<file path="src/rtl/note_sequencer.sv">
// Melody playback sequencer: fetches note words, times note/space periods in sample ticks,
// and drives the tone generator. Define NOTE_SEQ_ONESHOT_EN to stop after one pass.
module note_sequencer #(
  parameter int TICK_SAMPLES = 5468,
  parameter int MELODY_LEN   = 212,
  parameter int ADDR_BITS    = 8,
  parameter int NUM_NOTES    = 12
) (
  input  logic                 clk,
  input  logic                 rst_n,
  input  logic                 start,
  input  logic                 stop,
  input  logic                 sample_tick,
  output logic                 rom_req,
  output logic [ADDR_BITS-1:0] rom_addr,
  input  logic                 rom_valid,
  input  logic [4:0]           rom_data,
  output logic [3:0]           note_out,
  output logic                 gate,
  output logic                 busy,
  output logic                 loop_done
);

  localparam int CNT_BITS = $clog2(7 * TICK_SAMPLES);
  typedef logic [CNT_BITS-1:0] cnt_t;

  localparam cnt_t SHORT_LAST = cnt_t'(3 * TICK_SAMPLES - 1);
  localparam cnt_t LONG_LAST  = cnt_t'(7 * TICK_SAMPLES - 1);
  localparam cnt_t SPACE_LAST = cnt_t'(TICK_SAMPLES - 1);
  localparam logic [ADDR_BITS-1:0] LAST_ADDR = ADDR_BITS'(MELODY_LEN - 1);

  typedef enum logic [1:0] {
    IDLE,
    FETCH,
    NOTE,
    SPACE
  } state_t;

  state_t               state, state_nx;
  cnt_t                 cnt, cnt_nx;
  logic                 len_long, len_long_nx;
  logic [ADDR_BITS-1:0] addr_nx;
  logic [3:0]           note_nx;
  logic                 gate_nx, req_nx, busy_nx, loop_done_nx;

  // NOTE: every output is a flop, so the comb block computes next values and the
  // register block only copies them; non-blocking assignments keep all flops
  // updating from the same pre-edge snapshot.
  always_ff @(posedge clk) begin
    if (!rst_n) begin
      state     <= IDLE;
      cnt       <= '0;
      len_long  <= 1'b0;
      rom_addr  <= '0;
      note_out  <= '0;
      gate      <= 1'b0;
      rom_req   <= 1'b0;
      busy      <= 1'b0;
      loop_done <= 1'b0;
    end else begin
      state     <= state_nx;
      cnt       <= cnt_nx;
      len_long  <= len_long_nx;
      rom_addr  <= addr_nx;
      note_out  <= note_nx;
      gate      <= gate_nx;
      rom_req   <= req_nx;
      busy      <= busy_nx;
      loop_done <= loop_done_nx;
    end
  end

  // NOTE: each next value defaults to "hold" before the case statement so no
  // path leaves a variable unassigned, which would otherwise infer a latch.
  always_comb begin
    state_nx     = state;
    cnt_nx       = cnt;
    len_long_nx  = len_long;
    addr_nx      = rom_addr;
    note_nx      = note_out;
    gate_nx      = gate;
    req_nx       = rom_req;
    loop_done_nx = 1'b0;

    if (stop) begin
      // Abort wins over everything, including a fetch completing this cycle.
      state_nx = IDLE;
      cnt_nx   = '0;
      addr_nx  = '0;
      gate_nx  = 1'b0;
      req_nx   = 1'b0;
    end else begin
      unique case (state)
        IDLE: begin
          if (start) begin
            state_nx = FETCH;
            addr_nx  = '0;
            cnt_nx   = '0;
            req_nx   = 1'b1;
          end
        end

        FETCH: begin
          req_nx  = 1'b1;
          gate_nx = 1'b0;
          if (rom_valid) begin
            state_nx    = NOTE;
            note_nx     = rom_data[4:1];
            len_long_nx = rom_data[0];
            // Out-of-range codes are rests: timed like a note but silent.
            gate_nx     = (int'(rom_data[4:1]) < NUM_NOTES);
            req_nx      = 1'b0;
            cnt_nx      = '0;
          end
        end

        NOTE: begin
          if (sample_tick) begin
            if (cnt == (len_long ? LONG_LAST : SHORT_LAST)) begin
              state_nx = SPACE;
              cnt_nx   = '0;
              gate_nx  = 1'b0;
            end else begin
              cnt_nx = cnt + cnt_t'(1);
            end
          end
        end

        SPACE: begin
          if (sample_tick) begin
            if (cnt == SPACE_LAST) begin
              cnt_nx = '0;
              if (rom_addr == LAST_ADDR) begin
                addr_nx      = '0;
                loop_done_nx = 1'b1;
`ifdef NOTE_SEQ_ONESHOT_EN
                state_nx     = IDLE;
`else
                state_nx     = FETCH;
                req_nx       = 1'b1;
`endif
              end else begin
                addr_nx  = rom_addr + 1'b1;
                state_nx = FETCH;
                req_nx   = 1'b1;
              end
            end else begin
              cnt_nx = cnt + cnt_t'(1);
            end
          end
        end

        default: begin
          state_nx = IDLE;
          req_nx   = 1'b0;
          gate_nx  = 1'b0;
        end
      endcase
    end

    busy_nx = (state_nx != IDLE);
  end

endmodule
</file>
<file path="config.mk">
export PLATFORM = asap7
export DESIGN_NAME = note_sequencer
export DESIGN_NICKNAME = d
export VERILOG_FILES = /design/src/rtl/note_sequencer.sv
export SDC_FILE = /design/constraint.sdc
export NUM_CORES = 1
export LEC_CHECK = 0
export BUFFER_PORTS_ARGS = -buffer_cell BUFx2_ASAP7_75t_R
export CORE_ASPECT_RATIO = 0.75
export CORE_MARGIN = 2
export CORE_UTILIZATION = 50
export CORNER = BC
export DETAILED_ROUTE_END_ITERATION = 10
export PLACE_DENSITY = 0.76
export RECOVER_POWER = 25
export SLEW_MARGIN = 20
export SYNTH_ARGS = -nofsm -noshare
export SYNTH_HDL_FRONTEND = slang
export SYNTH_SLANG_ARGS = --single-unit
</file>
<file path="constraint.sdc">
# times in ps, capacitances in fF
create_clock -name clk -period 210 [get_ports clk]
set_input_delay 10.5 -clock clk [delete_from_list [all_inputs] [get_ports clk]]
set_output_delay 10.5 -clock clk [all_outputs]
set_load 0.5 [all_outputs]
</file>
### Yosys cells after proc, flatten, opt, wreduce, memory -nomap -nowiden

Cells that the tools add are included.

| cells by class | value |
|---|---|
| $add $sub $neg | 2 |
| order comparisons | 1 |
| equal/unequal tests | 12 |
| muxes and demuxes | 31 |
| bitwise operators | 5 |
| reduce and logical (&&, ||, !) cells | 12 |

Operators by type and width:

| operator | number |
|---|---|
| 16-bit 2-to-1 mux | 7 |
| 16-bit case mux with 4 select lines | 1 |
| 8-bit 2-to-1 mux | 4 |
| 16-bit by 1-bit adder with 16-bit output, second input constant | 1 |
| 16-bit by 13-bit == test with 1-bit output, second input constant | 1 |
| 16-bit == test | 1 |
| 8-bit case mux with 2 select lines | 1 |
| 2-bit 2-to-1 mux | 7 |
| 2-bit inequality test, second input constant | 6 |
| 4-bit AND reduction | 3 |
| 8-bit by 1-bit adder with 8-bit output, second input constant | 1 |
| 8-bit == test, second input constant | 1 |
| 1-bit 2-to-1 mux | 8 |
| 2-bit case mux with 4 select lines | 1 |
| 3-bit AND reduction | 2 |
| 2-bit nonzero test | 3 |
| 1-bit inverter | 5 |
| 5-bit OR reduction | 1 |
| 2-bit == test, second input constant | 2 |
| 4-bit less-than comparator, second input constant | 1 |
| 1-bit case mux with 3 select lines | 1 |
| 3-bit nonzero test | 1 |
| 2-bit by 1-bit == test with 1-bit output, second input constant | 1 |
| 2-bit zero test | 1 |
| other kinds (2) | 2 |

| storage, ports and cells | value |
|---|---|
| register bits | 35 |
| input bits | 11 |
| output and inout bits | 16 |
| word-level logic and storage cells | 72 |

### Depth between registers and ports, before layout

Gate-level depths: netlist of run 1.

| depth | value |
|---|---|
| depth after elaboration | 7 |
| gate-level depth with buffers | 8 |
| mapped depth without buffers | 6 |

### Worst setup path after synthesis of run 1

No wires, ideal clock.

| path | value |
|---|---|
| path kind | flip-flop to flip-flop |
| start | register cnt[2] |
| end | register cnt[15] |
| setup time | 15.3 ps |
| arrival | 209.8 ps |
| path slack | -15.1 ps |
| cell stages (with the launch flop) | 7 |
| path through | DFFHQNx1 > BUFx6f > OR5x1 > OR4x2 > OR5x1 > XOR2x2 > AND3x1 |

| between the ends | value |
|---|---|
| cells in the longest elaborated chain, start to end | 4 |
| elaborated cells on any way between the ends | 8 |
| those cells by class | 1 x add/sub; 2 x eq/ne; 5 x mux |

Ends and longest elaborated chain:

| element | line | source |
|---|---|---|
| start, declared | 40 | `cnt_t cnt, cnt_nx;` |
| start signal, assigned | 62 | `cnt <= cnt_nx;` |
| 16-bit by 1-bit adder with 16-bit output (tied with other cells) | 124, 148 |  |
| 16-bit 2-to-1 mux, on equally long branches | 131, 119 |  |
| 16-bit 2-to-1 mux, on equally long branches | 130, 118 |  |
| 16-bit case mux with 4 select lines * | 93 | `unique case (state)` |

Mark *: on every way between the ends. The rest lies on a longest branch, timed or not. The select of a mux whose other input is x is not followed.
A chain may end at the register's enable or synchronous reset.

### Worst setup path in the final report of run 1

| path | value |
|---|---|
| start | register cnt[4] |
| end | register cnt[15] |

The elaborated chain is that of the path after synthesis.

==> impl_metrics.toml, run 1 <==
[detailed_routing]
post_drt_wl_per_cell_um = 1.848
wl_m3_um = 285
drt_iter0_drc = 67
wirelength_um = 680
highest_layer = "M7"
dr.pass1.iters = 4
drc = 0
routed-via-count = 2582
viasPerCell = 7.016
ant_nets = 0
drt-m2-wl_um = 285
wl_m4_um = 84

[global_routing]
grt_max_degree = 30
track_usage_pct = 6.010
grt_pass1_wl_um = 1080
overflow = 0
grt_pass1_vias = 2313

[synth]
synth_cell_types = 29
yosys-top-cells-area = "DFFHQNx1, AND4x1, OA21x2"
yosys.cell_count.top_type = "INVx1"
synth_common_cells = "INVx1, DFFHQNx1, NOR2x1"
synth_fp_nets = 264
synth_area_um2 = 29.66
ys_warn_count = 1
postSynthAreaPerCell_um2 = 0.1172
synth.largest_area_cell = "DFFHQNx1"
netlist.area_leader.share_pct = 34.41
async_flop_share_pct = 0
synth-main-ff-cell = "DFFHQNx1"
synth.ff_latch_count = 35
postSynthCellCount = 253
synth_seq_area_share_pct = 34.41

[clock_tree]
cts_max_level = 2
tritoncts = "built"
clkTransAtPathRegs_ps = 25
cts_sinks = 35
cts_buffers = 5
clock_latency_ps = 39
root_buffer = "BUFx2"
clockBufferDepth = 2

[placed_design]
place_area_um2 = 35.18
gp_congestion = 0.5972
placedCellCount = 348
hpwl_um = 525.3
io_buffers = 26

[power_and_ir_drop]
power.internal_mw = 0.3402
p_total_mw = 0.4578
p_sw_mw = 0.1176
pwr-share-clk_pct = 32.3
peakVddDrop_v = 0.003580
seqPwrFrac_pct = 55.6
powerDensity_nw_per_um2 = 12360
p_comb_share_pct = 12.1
swShare_pct = 25.70
p_leak_nw = 25.62

[die]
initial_core_util_pct = 51.99
die_height_um = 10.67
ioPinCount = 27
die_w_um = 12.89
core_area_um2 = 57.04
die-area_um2 = 137.5
num_rows = 24

[cells_and_area]
fin_cells = 368
syn_to_final_growth_pct = 24.88
diodes = 0
final_nets = 330
final_core_util_pct = 64.93
fin_area_um2 = 37.03
drive_gt1_share_pct = 40.00

[sta]
holdWs_ps = 1.647
setup_viol = 0
slew_violations = 0
period_share_pct = 98.67
slew_headroom_pct = 75.48
finalHoldViolCount = 0
tightestPinTransition_ps = 78.47
fin_skew_ps = 3.347
fin_crit_ps = 207.2
fmax_mhz = 4826
grt_setup_unrepaired = "no"

[setup_path]
cp_data_required_time_ps = 241
cp_data_arrival_time_ps = 238
r2r-start = "cnt[4]$_SDFFE_PP0P_"
startpoint = "cnt[4]$_SDFFE_PP0P_"
critPathMaxFanout = 3
cp-end-kind = "flop"
path_class = "flop to flop"
cp-start-kind = "flop"

[hold_path]
worstHoldStart = "sample_tick"
min_path_type = "input port to flop"

[flow_run]
cap_violations = 0

[run_status]
status = "finished, final reports clean"
[worst paths after layout]
path | endpoint | slack, ps | depth (start not counted)
setup reg to reg | cnt[15]$_SDFFE_PP0P_ | 3 | 5
hold reg to reg | rom_req$_SDFFE_PP0P_ | 47 | 2
setup / recovery | cnt[15]$_SDFFE_PP0P_ | 3 | 5
hold / removal | loop_done$_SDFF_PP0_ | 2 | 3
[power groups by stage]
stage,sequential [mW],clock (mW),combinational [mW]
final,0.254,0.148,0.0553
after global routing,0.255,0.156,0.0577
after CTS,0.254,0.148,0.0541
after detailed placement,0.265,0,0.0505
after global placement,0.265,0,0.0503
after floorplan,0.264,0,0.0375
[area by class of cell]
class | count | area, um2
Fill cell | 307 | 20.00
Multi-Input combinational cell | 169 | 17.41
Sequential cell | 35 | 10.22
Timing Repair Buffer | 69 | 5.628
Inverter | 39 | 1.706
Tap cell | 48 | 1.400
Clock buffer | 8 | 0.6707
[registers in the layout, indices dropped and copies added (netlist names)]
register / flops
busy: 1
note_out: 4
gate: 1
state: 2
loop_done: 1
cnt: 16
len_long: 1
rom_req: 1
rom_addr: 8
[repair_timing]
action,in CTS,in global routing
setup endpoints to repair,0,4
hold buffers,9,0
resized for setup,0,2
endpoints found under the hold margin,9,0
setup buffers,0,3
[critical path: stages, from the launching register on]
cell and delay (ps):
DFFHQNx1 45, OR5x1 40, OR4x2 39, OR5x1 32, XOR2x2 25, AND3x1 17
[cells by family (layout without fill, tap and decap cells)]
group,count (synthesis),in the layout,synth area share [%]
xor+xnor,2,2,1.131
compound gates,52,52,19.03
buf+inv,49,116,8.456
simple gates,115,115,36.97
flops,35,35,34.41
[cell usage in the layout, fill, tap and decap left out, drive strengths merged, types with 4 or more instances in the layout]
cell type  instances
NOR2              20
OA21              17
INV               39
OR2                7
OA211             10
AND5              12
BUF               77
DFFHQN            35
NAND2             13
AND2               8
AO21              10
OR3               12
AND3              18
OR4                4
AND4              17
AO32               6
[metrics by stage]
step / worst slack (ps) / setup TNS, ps
after global placement: -0.6821 / -0.6821
after detailed placement: -0.3910 / -0.3910
after global routing: 0.08948 / 0
final: 2.800 / 0
after CTS: 1.220 / 0
after floorplan: -5.921 / -6.757
[layer usage]
metal	up-vias	global-route usage, %
M7	-	0
M6	2	0
M5	4	1.360
M4	28	2.459
M3	170	10.27
M2	1341	15.26
M1	1037	-
(Power assumes the default switching activity.)
==> run 2, diff against run 1 <==
--- a/config.mk
+++ b/config.mk
@@ -15,2 +15,3 @@
 export RECOVER_POWER = 25
+export SETUP_SLACK_MARGIN = 2.0
 export SLEW_MARGIN = 20
==> constraint.sdc (replaced) <==
# times in ps, capacitances in fF
create_clock -name clk -period 210 [get_ports clk]
set_input_delay 31.5 -clock clk [delete_from_list [all_inputs] [get_ports clk]]
set_output_delay 31.5 -clock clk [all_outputs]
set_load 0.5 [all_outputs]
==> run 2 against run 1 <==
Net effect:
- final cell count decreased by 2.4%
- combinational power down 10%
- routed wire length decreased by 0.88%
- clock-buffer cell count stayed put
- global-route usage hardly changed
==> impl_metrics.toml, run 2 (synthesis gave the netlist of run 1 again) <==
[run_status]
status = "finished, final reports clean"

[clock_tree]
cts_buffers = 5
clockBufferDepth = 2
clkTransAtPathRegs_ps = 24
tritoncts = "built"
cts_sinks = 35
root_buffer = "BUFx2"
clock_latency_ps = 38
cts_max_level = 2

[setup_path]
rr_endpoint = "cnt[15]$_SDFFE_PP0P_"
startpoint = "cnt[6]$_SDFFE_PP0P_"
cp-end-kind = "flop"
cp_data_arrival_time_ps = 237
worstSetupEndpoint = "cnt[15]$_SDFFE_PP0P_"
r2r-start = "cnt[6]$_SDFFE_PP0P_"
reg2reg_slack_ps = 3
path_class = "flop to flop"
critPathMaxFanout = 4
cp-start-kind = "flop"
cp_data_required_time_ps = 241
r2r_cells = 5

[power_and_ir_drop]
pwr-share-clk_pct = 34.6
p_sw_mw = 0.1138
peakVddDrop_v = 0.004954
powerDensity_nw_per_um2 = 12790
power.internal_mw = 0.3512
swShare_pct = 24.47
p_leak_nw = 25.16
seqPwrFrac_pct = 54.7
p_comb_share_pct = 10.7
p_total_mw = 0.4650

[die]
num_rows = 24
initial_core_util_pct = 51.99
core_area_um2 = 57.04
die-area_um2 = 137.5
die_w_um = 12.89
ioPinCount = 27
die_height_um = 10.67

[global_routing]
grt_pass1_vias = 2290
track_usage_pct = 6.020
overflow = 0
grt_pass1_wl_um = 1077
grt_max_degree = 34

[sta]
tns_ps = 0
slew_headroom_pct = 73.08
fmax_mhz = 4842
holdWs_ps = 11.36
fin_skew_ps = 2.948
finalHoldViolCount = 0
tightestPinTransition_ps = 86.13
fin_crit_ps = 206.5
grt_setup_unrepaired = "yes"
period_share_pct = 98.36
slew_violations = 0
setup_viol = 0

[placed_design]
gp_congestion = 0.6008
io_buffers = 26
place_area_um2 = 34.69
hpwl_um = 520.8

[cells_and_area]
top_regs = "cnt: 16 flops, rom_addr: 8 flops, note_out: 4 flops"
top_register = "cnt"
syn_to_final_growth_pct = 22.61
diodes = 0
layout_common_cells = "INVx1, BUFx2, DFFHQNx1, BUFx3, NOR2x1"
final_nets = 321
final_common_cell = "INVx1"
fin_area_um2 = 36.36
drive_gt1_share_pct = 39.23
final_core_util_pct = 63.75
final.fill_count = 324
largest_register_ff_count = 16

[flow_run]
cap_violations = 0

[detailed_routing]
post_drt_wl_per_cell_um = 1.877
wirelength_um = 674
viasPerCell = 7.189
drt_iter0_drc = 81
dr.pass1.iters = 4
drc = 0
routed-via-count = 2581
ant_nets = 0

[hold_path]
min_path_type = "input port to flop"
run 2: layout make-up:
cell class | count | area (um2) | share of cell area (%)
multi-input cells | 169 | 17.44 | 47.96
repair buffers | 60 | 4.841 | 13.31
flip-flops and latches | 35 | 10.24 | 28.15
well taps | 48 | 1.400 | 3.849
clock buffers | 8 | 0.7436 | 2.045
inverters | 39 | 1.706 | 4.691
run 2: worst min path at each step:
stage                                     from                  endpoint  slack (ps)  cells past startpoint
final                              rom_data[2]  note_out[1]$_SDFFE_PN0P_          11                      2
after detailed placement  rom_req$_SDFFE_PP0P_      rom_req$_SDFFE_PP0P_          47                      2
after CTS                          rom_data[2]  note_out[1]$_SDFFE_PN0P_          10                      2
after global placement    rom_req$_SDFFE_PP0P_      rom_req$_SDFFE_PP0P_          47                      2
after global routing               rom_data[1]  note_out[0]$_SDFFE_PN0P_           9                      2
after floorplan                          rst_n       cnt[5]$_SDFFE_PP0P_          36                      2
run 2: timing repair:
item | 4_1_cts | 5_1_grt
resized for setup | 1 | 4
setup buffers | 3 | 5
setup endpoints to repair | 2 | 9
hold buffers | 0 | 0
pin swaps | 0 | 5
run 2: metrics by stage:
| stage | cells | setup WS, ps |
|---|---|---|
| after floorplan | 253 | -5.921 |
| after global placement | 343 | -0.9284 |
| after detailed placement | 343 | -3.786 |
| after CTS | 354 | 2.487 |
| after global routing | 359 | 1.244 |
| final | 359 | 3.452 |
run 2: worst max-delay path, stage by stage, from the launching register on:
cell and delay, ps:
DFFHQNx2 50, OR5x1 37, OR4x2 38, OR5x1 32, XOR2x2 24, AND3x1 17
run 2: routing by layer:
metal | vias up | routed length (um) | GRT usage, %
M4 | 18 | 99 | 2.980
M6 | 0 | 0 | 0
M3 | 181 | 289 | 10.72
M2 | 1362 | 271 | 14.47
M7 | - | 0 | 0
M1 | 1020 | - | -
M5 | 0 | 14 | 1.179
run 2: power by group through the flow:
| stage | clock [mW] | sequential, mW | combinational [mW] |
|---|---|---|---|
| 2_1_floorplan | 0 | 0.264 | 0.0375 |
| 3_3_place_gp | 0 | 0.265 | 0.0492 |
| 3_5_place_dp | 0 | 0.265 | 0.0495 |
| 4_1_cts | 0.162 | 0.254 | 0.0497 |
| 5_1_grt | 0.168 | 0.255 | 0.0517 |
| 6_report | 0.161 | 0.254 | 0.0496 |
